### config.mk
export PLATFORM = asap7
export DESIGN_NAME = arrow_scancode_tx
export DESIGN_NICKNAME = d
export VERILOG_FILES = /design/src/rtl/arrow_scancode_pkg.sv /design/src/rtl/arrow_typematic_timer.sv /design/src/rtl/arrow_scancode_tx.sv
export SDC_FILE = /design/constraint.sdc
export NUM_CORES = 1
export LEC_CHECK = 0
export BUFFER_PORTS_ARGS = -buffer_cell BUFx2_ASAP7_75t_R
export CAP_MARGIN = 40
export CELL_PAD_IN_SITES_DETAIL_PLACEMENT = 1
export CELL_PAD_IN_SITES_GLOBAL_PLACEMENT = 1
export CORE_MARGIN = 1.2
export CORE_UTILIZATION = 42
export CORNER = WC
export CTS_CLUSTER_SIZE = 20
export DETAILED_ROUTE_END_ITERATION = 12
export PLACE_DENSITY_LB_ADDON = 0.1
export SYNTH_ARGS = -nofsm -noshare
export SYNTH_HDL_FRONTEND = slang
export SYNTH_SLANG_ARGS = --single-unit
### constraint.sdc
# times in ps, capacitances in fF
create_clock -name clk -period 450 [get_ports clk]
set_input_delay 90 -clock clk [delete_from_list [all_inputs] [get_ports clk]]
set_output_delay 90 -clock clk [all_outputs]
set_load 3 [all_outputs]
### src/rtl/arrow_scancode_pkg.sv
// Shared constants and types for the arrow-key scancode path.
//   SC_EXT / SC_BREAK : PS/2 set-2 extended prefix and break prefix bytes
//   SC_LEFT..SC_UP    : arrow-key codes, also used by the arrow-key decoder
//   tx_state_e        : transmitter sequence states (IDLE/PREFIX/BRK/CODE)
//   key_code()        : key index (0=left,1=down,2=right,3=up) -> code byte
//   lowest_set()      : index of the lowest set bit of a 4-bit vector
package arrow_scancode_pkg;

  localparam logic [7:0] SC_EXT   = 8'hE0;
  localparam logic [7:0] SC_BREAK = 8'hF0;
  localparam logic [7:0] SC_LEFT  = 8'h6B;
  localparam logic [7:0] SC_DOWN  = 8'h72;
  localparam logic [7:0] SC_RIGHT = 8'h74;
  localparam logic [7:0] SC_UP    = 8'h75;

  typedef enum logic [1:0] {
    ST_IDLE   = 2'd0,
    ST_PREFIX = 2'd1,
    ST_BRK    = 2'd2,
    ST_CODE   = 2'd3
  } tx_state_e;

  function automatic logic [7:0] key_code(input logic [1:0] idx);
    case (idx)
      2'd0:    key_code = SC_LEFT;
      2'd1:    key_code = SC_DOWN;
      2'd2:    key_code = SC_RIGHT;
      default: key_code = SC_UP;
    endcase
  endfunction

  // Scans from the top down so the lowest set index wins.
  function automatic logic [1:0] lowest_set(input logic [3:0] v);
    lowest_set = 2'd0;
    for (int i = 3; i >= 0; i--) begin
      if (v[i]) lowest_set = 2'(i);
    end
  endfunction

endpackage

### src/rtl/arrow_typematic_timer.sv
// Typematic delay/period counter.
//   clk, reset : clock, synchronous active-high reset
//   clear      : drop back to the initial-delay phase with a zero count
//   enable     : count this cycle
//   fire       : high on the enabled cycle that completes the current interval
// The first interval is REPEAT_DELAY clocks, every later one REPEAT_PERIOD
// clocks, until clear. The count freezes while enable is low, so the
// in-flight repeat sequence does not restart the delay phase.
module arrow_typematic_timer #(
  parameter int REPEAT_DELAY  = 1000,
  parameter int REPEAT_PERIOD = 100,
  parameter int CNT_W         = 16
) (
  input  logic clk,
  input  logic reset,
  input  logic clear,
  input  logic enable,
  output logic fire
);

  localparam logic [CNT_W-1:0] DELAY_LAST  = CNT_W'(REPEAT_DELAY - 1);
  localparam logic [CNT_W-1:0] PERIOD_LAST = CNT_W'(REPEAT_PERIOD - 1);

  logic [CNT_W-1:0] count_q, count_d;
  logic             armed_q, armed_d;  // first repeat already fired
  logic [CNT_W-1:0] limit;

  always_comb begin
    limit   = armed_q ? PERIOD_LAST : DELAY_LAST;
    fire    = enable && !clear && (count_q == limit);
    count_d = count_q;
    armed_d = armed_q;
    if (clear) begin
      count_d = '0;
      armed_d = 1'b0;
    end else if (fire) begin
      count_d = '0;
      armed_d = 1'b1;
    end else if (enable) begin
      count_d = count_q + 1'b1;
    end
  end

  always_ff @(posedge clk) begin
    if (reset) begin
      count_q <= '0;
      armed_q <= 1'b0;
    end else begin
      count_q <= count_d;
      armed_q <= armed_d;
    end
  end

endmodule

### src/rtl/arrow_scancode_tx.sv
// Arrow-key scancode transmitter (PS/2 set-2 extended make/break).
//   clk, reset           : clock, synchronous active-high reset
//   left/down/right/up   : debounced level inputs, synchronous to clk
//   tx_data/tx_valid     : scancode byte stream out
//   tx_ready             : byte accepted when tx_valid && tx_ready
//   busy                 : high whenever a sequence is in flight
// Handshake: once tx_valid rises, tx_valid and tx_data hold until the cycle
// tx_valid && tx_ready is true; only that cycle advances the sequence.
// Optional feature: define TYPEMATIC_EN to re-send the make of the most
// recently pressed key while it stays held (arrow_typematic_timer).
module arrow_scancode_tx
  import arrow_scancode_pkg::*;
#(
  parameter int REPEAT_DELAY  = 1000,
  parameter int REPEAT_PERIOD = 100,
  parameter int CNT_W         = 16
) (
  input  logic       clk,
  input  logic       reset,
  input  logic       left,
  input  logic       down,
  input  logic       right,
  input  logic       up,
  output logic [7:0] tx_data,
  output logic       tx_valid,
  input  logic       tx_ready,
  output logic       busy
);

  tx_state_e  state_q, state_d;
  logic [3:0] key_q, key_d;
  logic [3:0] reported_q, reported_d;  // key state last fully sent
  logic [1:0] idx_q, idx_d;            // key of the sequence in flight
  logic       is_break_q, is_break_d;
  logic [3:0] pending;
  logic       accept;
  logic       rpt_fire;

  assign pending = key_q ^ reported_q;
  assign accept  = tx_valid && tx_ready;

`ifdef TYPEMATIC_EN
  logic [1:0] last_idx_q, last_idx_d;
  logic       last_valid_q, last_valid_d;
  logic       held, rpt_enable, rpt_clear;

  // "Most recently made key still held" = reported as made and still down.
  assign held       = last_valid_q && key_q[last_idx_q] && reported_q[last_idx_q];
  assign rpt_enable = (state_q == ST_IDLE) && (pending == 4'd0) && held;
  assign rpt_clear  = !held || ((state_q == ST_IDLE) && (pending != 4'd0));

  always_comb begin
    last_idx_d   = last_idx_q;
    last_valid_d = last_valid_q;
    if (state_q == ST_CODE && accept && !is_break_q) begin
      last_idx_d   = idx_q;
      last_valid_d = 1'b1;
    end
  end

  always_ff @(posedge clk) begin
    if (reset) begin
      last_idx_q   <= 2'd0;
      last_valid_q <= 1'b0;
    end else begin
      last_idx_q   <= last_idx_d;
      last_valid_q <= last_valid_d;
    end
  end

  arrow_typematic_timer #(
    .REPEAT_DELAY (REPEAT_DELAY),
    .REPEAT_PERIOD(REPEAT_PERIOD),
    .CNT_W        (CNT_W)
  ) u_timer (
    .clk   (clk),
    .reset (reset),
    .clear (rpt_clear),
    .enable(rpt_enable),
    .fire  (rpt_fire)
  );
`else
  localparam int unused_cfg = REPEAT_DELAY + REPEAT_PERIOD + CNT_W;
  assign rpt_fire = 1'b0;
`endif

  // State register.
  always_ff @(posedge clk) begin
    if (reset) begin
      state_q    <= ST_IDLE;
      key_q      <= 4'd0;
      reported_q <= 4'd0;
      idx_q      <= 2'd0;
      is_break_q <= 1'b0;
    end else begin
      state_q    <= state_d;
      key_q      <= key_d;
      reported_q <= reported_d;
      idx_q      <= idx_d;
      is_break_q <= is_break_d;
    end
  end

  // Next-state logic.
  always_comb begin
    key_d      = {up, right, down, left};
    state_d    = state_q;
    reported_d = reported_q;
    idx_d      = idx_q;
    is_break_d = is_break_q;
    case (state_q)
      ST_IDLE: begin
        if (pending != 4'd0) begin
          idx_d      = lowest_set(pending);
          is_break_d = reported_q[lowest_set(pending)];
          state_d    = ST_PREFIX;
        end else if (rpt_fire) begin
`ifdef TYPEMATIC_EN
          idx_d      = last_idx_q;
`endif
          is_break_d = 1'b0;
          state_d    = ST_PREFIX;
        end
      end
      ST_PREFIX: if (accept) state_d = is_break_q ? ST_BRK : ST_CODE;
      ST_BRK:    if (accept) state_d = ST_CODE;
      ST_CODE: begin
        if (accept) begin
          reported_d[idx_q] = ~is_break_q;
          state_d           = ST_IDLE;
        end
      end
      default: state_d = ST_IDLE;
    endcase
  end

  // Outputs depend only on registered state, so they are stable while waiting.
  always_comb begin
    tx_valid = (state_q != ST_IDLE);
    busy     = (state_q != ST_IDLE);
    case (state_q)
      ST_PREFIX: tx_data = SC_EXT;
      ST_BRK:    tx_data = SC_BREAK;
      ST_CODE:   tx_data = key_code(idx_q);
      default:   tx_data = 8'h00;
    endcase
  end

endmodule
# Word level (Yosys, flattened, before mapping)
# Index checks and enable logic that the tools add are counted.
# W data, S select, Z words.
[totals]
ramBits = 0
latch_bits = 0
memories = 0
reg_bits = 13
input_bits = 7
rom_bits = 0
word_cells = 48
output_inout_bits = 10
[op_classes]
n_bitwise = 2
multipliers = 0
n_eq_ne = 9
mux = 20
reduce_logical = 9
n_shift = 0
magnitude_cmp = 3
n_addsub = 0
div = 0
[op_table]
columns = ["operator", "n"]
rows = [
  ["$pmux W8 S3", 1],
  ["$mux W2", 10],
  ["$pmux W5 S3", 1],
  ["$ne A2 B2 Y1 const B", 4],
  ["$pmux W2 S4", 1],
  ["$eq A2 B2 Y1 const B", 3],
  ["$lt A2 B3 Y1 const B", 2],
  ["$bwmux W4", 1],
  ["$eq A2 B1 Y1 const B", 2],
  ["$logic_not A2 Y1", 2],
  ["$mux W1", 4],
  ["$reduce_and A2 Y1", 2],
  ["$reduce_and A4 Y1", 1],
  ["$reduce_bool A4 Y1", 1],
  ["$xor A4 B4 Y4", 1],
  ["$bmux W1 S2", 1],
  ["$demux W1 S2", 1],
  ["$ge A2 B1 Y1 const B", 1],
  ["$logic_and A1 B1 Y1", 2],
  ["$reduce_bool A2 Y1", 1],
  ["$not A1 Y1", 1],
]

# Logic depth before layout (Yosys ltp)
# Gate-level depths: netlist (run 1).
[depth]
ltp_word = 10
ltp_mapped = 7
depth_no_buf = 5

# Worst setup path before layout (run 1)
# Ideal clock, no wire load.
[synth_path]
path_type = "flip-flop to flip-flop"
startpoint = "reg state_q[1]"
endpoint = "reg reported_q[1]"
arrival_ps = 307.3
synth_period_minus_slack_ps = 334.8
t_required_ps = 422.4
path_stages_with_launch = 7
setup_slack_ps = 115.2
cell_sequence = "DFFHQNx1 -> NOR2x2 -> NAND2x1 -> OR3x1 -> NAND2x1 -> OA211x2 -> BUFx2"
[synth_via]
elab_chain_cells = 3
word_cells_on_any_way = 4
cone_classes = "eq/ne (1); reduce/logical (3)"
[synth_rtl]
columns = ["element", "line", "rtl"]
rows = [
  ["start: declaration", "arrow_scancode_tx.sv:30", "tx_state_e state_q, state_d;"],
  ["start signal: assignment", "arrow_scancode_tx.sv:96", "state_q <= state_d;"],
  ["$reduce_bool A2 Y1", "arrow_scancode_tx.sv:139", "tx_valid = (state_q != ST_IDLE);"],
  ["$logic_and A1 B1 Y1", "arrow_scancode_tx.sv:40", "assign accept = tx_valid && tx_ready;"],
  ["$reduce_and A2 Y1 (no line) (*)", "n/a", ""],
  ["end signal: assignment", "arrow_scancode_tx.sv:98", "reported_q <= reported_d;"],
  ["end: declaration", "arrow_scancode_tx.sv:32", "logic [3:0] reported_q, reported_d;"],
]
# Every way passes the cells marked *; elsewhere a longest branch is shown, timed or not.
# A chain may end at the register's enable or synchronous reset.

# Final worst setup path (run 1)
[layout_path]
startpoint = "reg state_q[0]"
endpoint = "out tx_data[0]"
[layout_via]
elab_chain_cells = 2
word_cells_on_any_way = 4
cone_classes = "eq/ne (3); mux (1)"
[layout_rtl]
columns = ["element", "line", "rtl"]
rows = [
  ["$eq A2 B2 Y1 / $eq A2 B1 Y1 (equally long branches)", "arrow_scancode_tx.sv:141", "case (state_q)"],
  ["$pmux W8 S3 (*)", "arrow_scancode_tx.sv:141", ""],
  ["end: declaration", "arrow_scancode_tx.sv:24", "output logic [7:0] tx_data,"],
]
# Marks and branches as above.

==> impl_results.md, run 1 <==
- PD cells: approximately 5500 nW/µm²
- Fmax: ~2.3 GHz
- Storage element area: 3.79 µm²
- Startpoint types: flip-flop
- #FFs+latches synth: 13
- Skew final: between 4 and 5 ps
- Critical Path AT: 336 ps
- Layout cell share with drive strength beyond 1: a little under half
- GP Congestion: 0.472
- Htree depth: 1
- Drt first pass iters: 3
- Avg Cell Area, Syn: 0.121 µm²
- Yosys warning count: 1
- Req. time, crit path: roughly 360 ps
- Worst r2r dst: reported_q[2]
- Min Hold Slack: 45.2 ps
- Number of global-route vias before repair: 771
- Maximum VDD drop: between 2 and 2.5 mV
- Compound-gate portion of the synthesized area: 19.6%
- I/O pin cnt: 17
- Worst-margin pin slew: 129 ps
- Setup Fix Bufs, Post-CTS: 0
- CTS clk-pin slew, worst paths: ~36 ps
- Port Buf Inserts: 16
- Rows: 18
- Crit path from: state_q[0]
- CTS max path bufs: 2
- Util after Layout: 50.8%
- Simple-gate share of the synthesized area: 23.1%
- Mapped cell area: 11.3 µm²
- Area occupied by multi-input gates: 5.79 µm²
- Placed inst area: approximately 12 µm²
- Crit Path Max Fanout: 8
- Hold Buf Count CTS: 0
- Initial Utilization: 45.1%
- Antenna Cells: 0
- Critical path endpoint category: primary output
- Vert. Die Dim: 7.58 µm
- Area share of fa/ha/maj cells after synthesis: under 10%
- First-pass GRT wire length: 327 µm
- Hold WC Path Type: input port to flip-flop
- Routed wire length: between 150 and 200 µm
- Clock period minus worst slack: roughly 430 ps
- Largest family of logic cells by synthesized area: simple AND/OR/NAND/NOR gates
- CTS Root Cell: BUFx2
- RSZ-0062 raised after global routing: no
- Largest net degree at the start of global routing: 13
- DRC errors left: 0
- Worst Path Class, Setup: flip-flop to primary output
- Post-route cell area: 12.7 µm²
- Vias per std cell: 5.26
- Core area: 24.9 µm²
- Pwr Total: 0.0702 mW
- Mapped Cells: 93
- Final hold vios: 0
- Max-cap violations: 0
- Tcrit/Tclk final: 94.8%
- Skew-Pair Late Insertion Delay: 60 ps
- Register-to-Register Setup Slack: 102 ps
- CTS Sinks: 13
- Most frequent cells in the layout: 20 x BUFx2, 13 x INVx1, 13 x DFFHQNx1
- Fin Setup TNS: 0 ps
- Most common cell after layout, fill and taps aside: BUFx2
- Vias: 716
- Clock buffer count from CTS: 3
- Register area share after synthesis: between 30% and 40%
- CTS tree: built
- Endpoints failing setup: 0
- Post-CTS sizing: 0
- Max Slew Vio Count: 0
- Fillers: 182
- Crit path to: tx_data[0]
- Outcome: finished, final reports clean
- Gr usage total: 4.46%
- Reg2Reg Depth: 5
- Worst R2R Start: state_q[0]
- Area delta synth->final: 12.4%
- Relative slew slack: 59.7%
- Nets: 108
- Post-route ant nets: 0
- Post-Syn Nets: 100
- Wire per inst: between 1 and 1.5 µm
- Die W: 7.58 µm
- XOR/XNOR Fraction of Synth Area: 7.64%
- Post-DP HPWL: 151 µm
- Initial drt markers: 26
- Synth cell types: 22
- Die ar.: approximately 57 µm²
- Leakage power: 152 nW
- Remaining Overflow, GRT: 0
-- through the flow --
stage               setup slack, ps  std cells
global route                   9.12        136
finish                         23.6        136
CTS                            20.3        136
global placement               97.9        132
floorplan                       115         93
detailed placement             94.0        132
-- worst min path at each step --
| stage | startpoint | endpoint | cells after the start |
|---|---|---|---|
| after floorplan | reset | state_q[0] | 1 |
| after global placement | reset | state_q[0] | 2 |
| after detailed placement | reset | state_q[0] | 2 |
| after CTS | reset | state_q[0] | 2 |
| after global routing | reset | state_q[0] | 2 |
| final | reset | state_q[0] | 2 |
-- synthesized netlist by cell type, drive strengths merged --
library cell	instances	area share, %
NOR2	3	3.4
DFFHQN	13	34
AND2	8	6.7
AO21	7	5.6
OA21	4	3.6
OA211	8	8.3
BUF	13	9.8
XNOR2	4	6.2
XOR2	1	1.4
MAJ	1	1.2
OR3	5	3.9
AND3	3	2.3
OAI21	1	1.0
NAND2	8	6.7
AO32	1	1.0
INV	13	5.1
-- registers in the layout (all words and copies together), names as in the netlist --
name	cells
idx_q	2
is_break_q	1
key_q	4
reported_q	4
state_q	2
-- layer usage --
metal | wire [µm] | up-vias | GRT usage, %
M7 | 0 | - | 0
M6 | 0 | 0 | 0
M5 | 2 | 0 | 1.09
M4 | 17 | 5 | 2.42
M3 | 93 | 29 | 9.24
M2 | 75 | 383 | 8.91
M1 | - | 299 | -
-- final cells by class --
class,count,share of cell area (%)
inverter,13,4.49
tap,36,8.29
timing repair buffer,16,9.22
clock buffer,4,2.30
sequential,13,30.0
multi-input combinational,54,45.7
-- critical path: stages (launching register included) --
cell	delay (ps)
DFFHQNx1	134
NOR2x2	43
OA21x2	36
OA21x2	26
BUFx2	37
-- cells by family after synthesis --
group	after synthesis
fa+ha+maj	1
compound gates	21
simple gates	27
flops	13
xor+xnor	5
buf+inv	26
-- power breakdown --
group | switching (mW) | total [mW] | internal [mW] | leakage (nW)
Clock | 0.00844 | 0.0155 | 0.00701 | 3.77
Sequential | 0.00416 | 0.0339 | 0.0297 | 35.4
Combinational | 0.0103 | 0.0209 | 0.0105 | 112
Total | 0.0229 | 0.0702 | 0.0472 | 152
Note: power is estimated with default switching activity, not from simulation.
==> run 2: changes to the inputs <==
--- a/config.mk
+++ b/config.mk
@@ -12,6 +12,7 @@
 export CORE_MARGIN = 1.2
 export CORE_UTILIZATION = 42
 export CORNER = WC
+export CTS_BUF_LIST = BUFx8_ASAP7_75t_R
 export CTS_CLUSTER_SIZE = 20
 export DETAILED_ROUTE_END_ITERATION = 12
 export PLACE_DENSITY_LB_ADDON = 0.1
==> impl_results.md, run 2 (same netlist as run 1, synthesis figures left out) <==
- Initial drt markers: 25 (-3.8%)
- Top delay family on crit path: flip-flops
- Relative slew slack: 59.2% (-0.41 points)
- Die ar.: 57.4 µm² (unchanged)
- Crit path cell chain: NOR2x2, OA21x2, OA21x2, BUFx2
- Fillers: 182 (unchanged)
- Max Slew Vio Count: 0 (unchanged)
- Startpoint types: flip-flop
- Post-DP HPWL: 151 µm (unchanged)
- Max-cap violations: 0 (unchanged)
- Most frequent CP cell: OA21x2
- Skew-Pair Late Insertion Delay: 61 ps (about the same)
- Tcrit/Tclk final: 93.6% (-1.2 points)
- CTS clk-pin slew, worst paths: 18 ps (-18 ps)
- Hold WC Path Type: input port to flip-flop
- RSZ-0062 raised after global routing: no
- Layout cell share with drive strength beyond 1: 45.0% (-1.0 points)
- First-pass GRT wire length: 337 µm (+3.1%)
- Leakage power: 158 nW (+4.3%)
- Placed cells: 132 (unchanged)
- Routed wire length: 194 µm (+2.6%)
- Post-CTS sizing: 0 (unchanged)
- Biggest regs: key_q: 4 flops, reported_q: 4 flops
- Nets: 108 (unchanged)
- Non-Filler Instances: 136 (unchanged)
- I/O pin cnt: 17 (unchanged)
- GP Congestion: 0.472 (unchanged)
- Remaining Overflow, GRT: 0 (unchanged)
- CTS Root Cell: BUFx8
- Fmax: 2.37 GHz (+1.2%)
- Skew final: 2.19 ps (-2.06 ps)
- Antenna Cells: 0 (unchanged)
- Hold Buf Count CTS: 0 (unchanged)
- Rows: 18 (unchanged)
- Drt first pass iters: 3 (unchanged)
- Worst Path Class, Setup: flip-flop to primary output
- Port Buf Inserts: 16 (unchanged)
- CP bufs+invs: 1 (unchanged)
- Initial Utilization: 45.1% (unchanged)
- CP max stage delay: 128 ps (-6 ps)
- Clock period minus worst slack: 421 ps (-5.25 ps)
- Critical path endpoint category: primary output
- Outcome: finished, final reports clean
- Htree depth: 1 (unchanged)
- Wire per inst: 1.43 µm (+2.6%)
- Most common cell after layout, fill and taps aside: BUFx2
- Most frequent cells in the layout: 16 x BUFx2, 14 x INVx1, 13 x DFFHQNx1
- DRC errors left: 0 (unchanged)
- Min Hold Slack: 50.1 ps (+4.87 ps)
- Core area: 24.9 µm² (unchanged)
- Slowest-stage cell, CP: DFFHQNx1
- CTS tree: built
- Worst-margin pin slew: 130 ps (+1.31 ps)
- CTS Sinks: 13 (unchanged)
- Crit Path Max Fanout: 8 (unchanged)
- Pwr Total: 0.0824 mW (+17%)
- Clock buffer count from CTS: 3 (unchanged)
- Fin Setup TNS: 0 ps (unchanged)
- Vert. Die Dim: 7.58 µm (unchanged)
- Setup Fix Bufs, Post-CTS: 0 (unchanged)
- Post-route ant nets: 0 (unchanged)
- Req. time, crit path: 360 ps (about the same)
- Gr usage total: 4.58% (+0.11 points)
- Largest net degree at the start of global routing: 13 (unchanged)
- Number of global-route vias before repair: 773 (+0.26%)
- CTS max path bufs: 2 (unchanged)
- Critical Path AT: 331 ps (-5 ps)
- Maximum VDD drop: 2.34 mV (+5.6%)
- Vias per std cell: 5.34 (+1.4%)
- Final hold vios: 0 (unchanged)
- Die W: 7.58 µm (unchanged)
- Area delta synth->final: 14.9%
- PD cells: 6370 nW/µm² (+15%)
- Vias: 726 (+1.4%)
- Endpoints failing setup: 0 (unchanged)
## run 2: cell types whose count changed in the layout (fill, tap and decap cells not counted), sizes merged
cell  previous run  this run
INV             13        14
BUF             20        19
## run 2: worst reg2reg max path, stage by stage (launching register included)
cell      delay, ps
DFFHQNx1        128
NOR2x2           44
NAND2x1          50
OR3x1            48
NAND2x1          15
OA211x2          53
## run 2: area by class of cell
type | instances | area (µm²) | share of cell area, %
flip-flops and latches | 13 | 3.79 | 29.3
clock buffers | 3 | 0.525 | 4.06
repair buffers | 16 | 1.17 | 9.02
multi-input cells | 54 | 5.79 | 44.8
well taps | 36 | 1.05 | 8.12
inverters | 13 | 0.569 | 4.40
clock inverters | 1 | 0.0437 | 0.338
## run 2: final timing paths
kind	startpoint	endpoint	depth (start not counted)	slack [ps]
max	state_q[0]	tx_data[0]	4	29
min	reset	state_q[0]	2	50
max reg2reg	state_q[0]	reported_q[2]	5	108
min reg2reg	idx_q[0]	idx_q[0]	2	124
## run 2: where the power goes
| group | internal, mW | switching (mW) |
|---|---|---|
| logic | 0.0105 | 0.0103 |
| registers | 0.0299 | 0.00417 |
| clock network | 0.0180 | 0.00934 |
| total | 0.0584 | 0.0238 |
## run 2: metal layers
| metal | vias to the layer above | global-route usage (%) | routed length (µm) |
|---|---|---|---|
| M4 | 9 | 2.42 | 18 |
| M6 | 0 | 0 | 0 |
| M1 | 299 | - | - |
| M5 | 0 | 1.09 | 3 |
| M2 | 388 | 9.10 | 78 |
| M7 | - | 0 | 0 |
| M3 | 30 | 9.57 | 94 |
## run 2: through the flow
step / cell area (µm²) / setup slack, ps / util (%)
after floorplan: 11.3 / 115 / -
after global placement: 12.4 / 97.9 / 49.6
after detailed placement: 12.4 / 94.0 / 49.6
after CTS: 12.9 / 26.7 / 51.9
after global routing: 12.9 / 18.0 / 51.9
final: 12.9 / 28.8 / 51.9
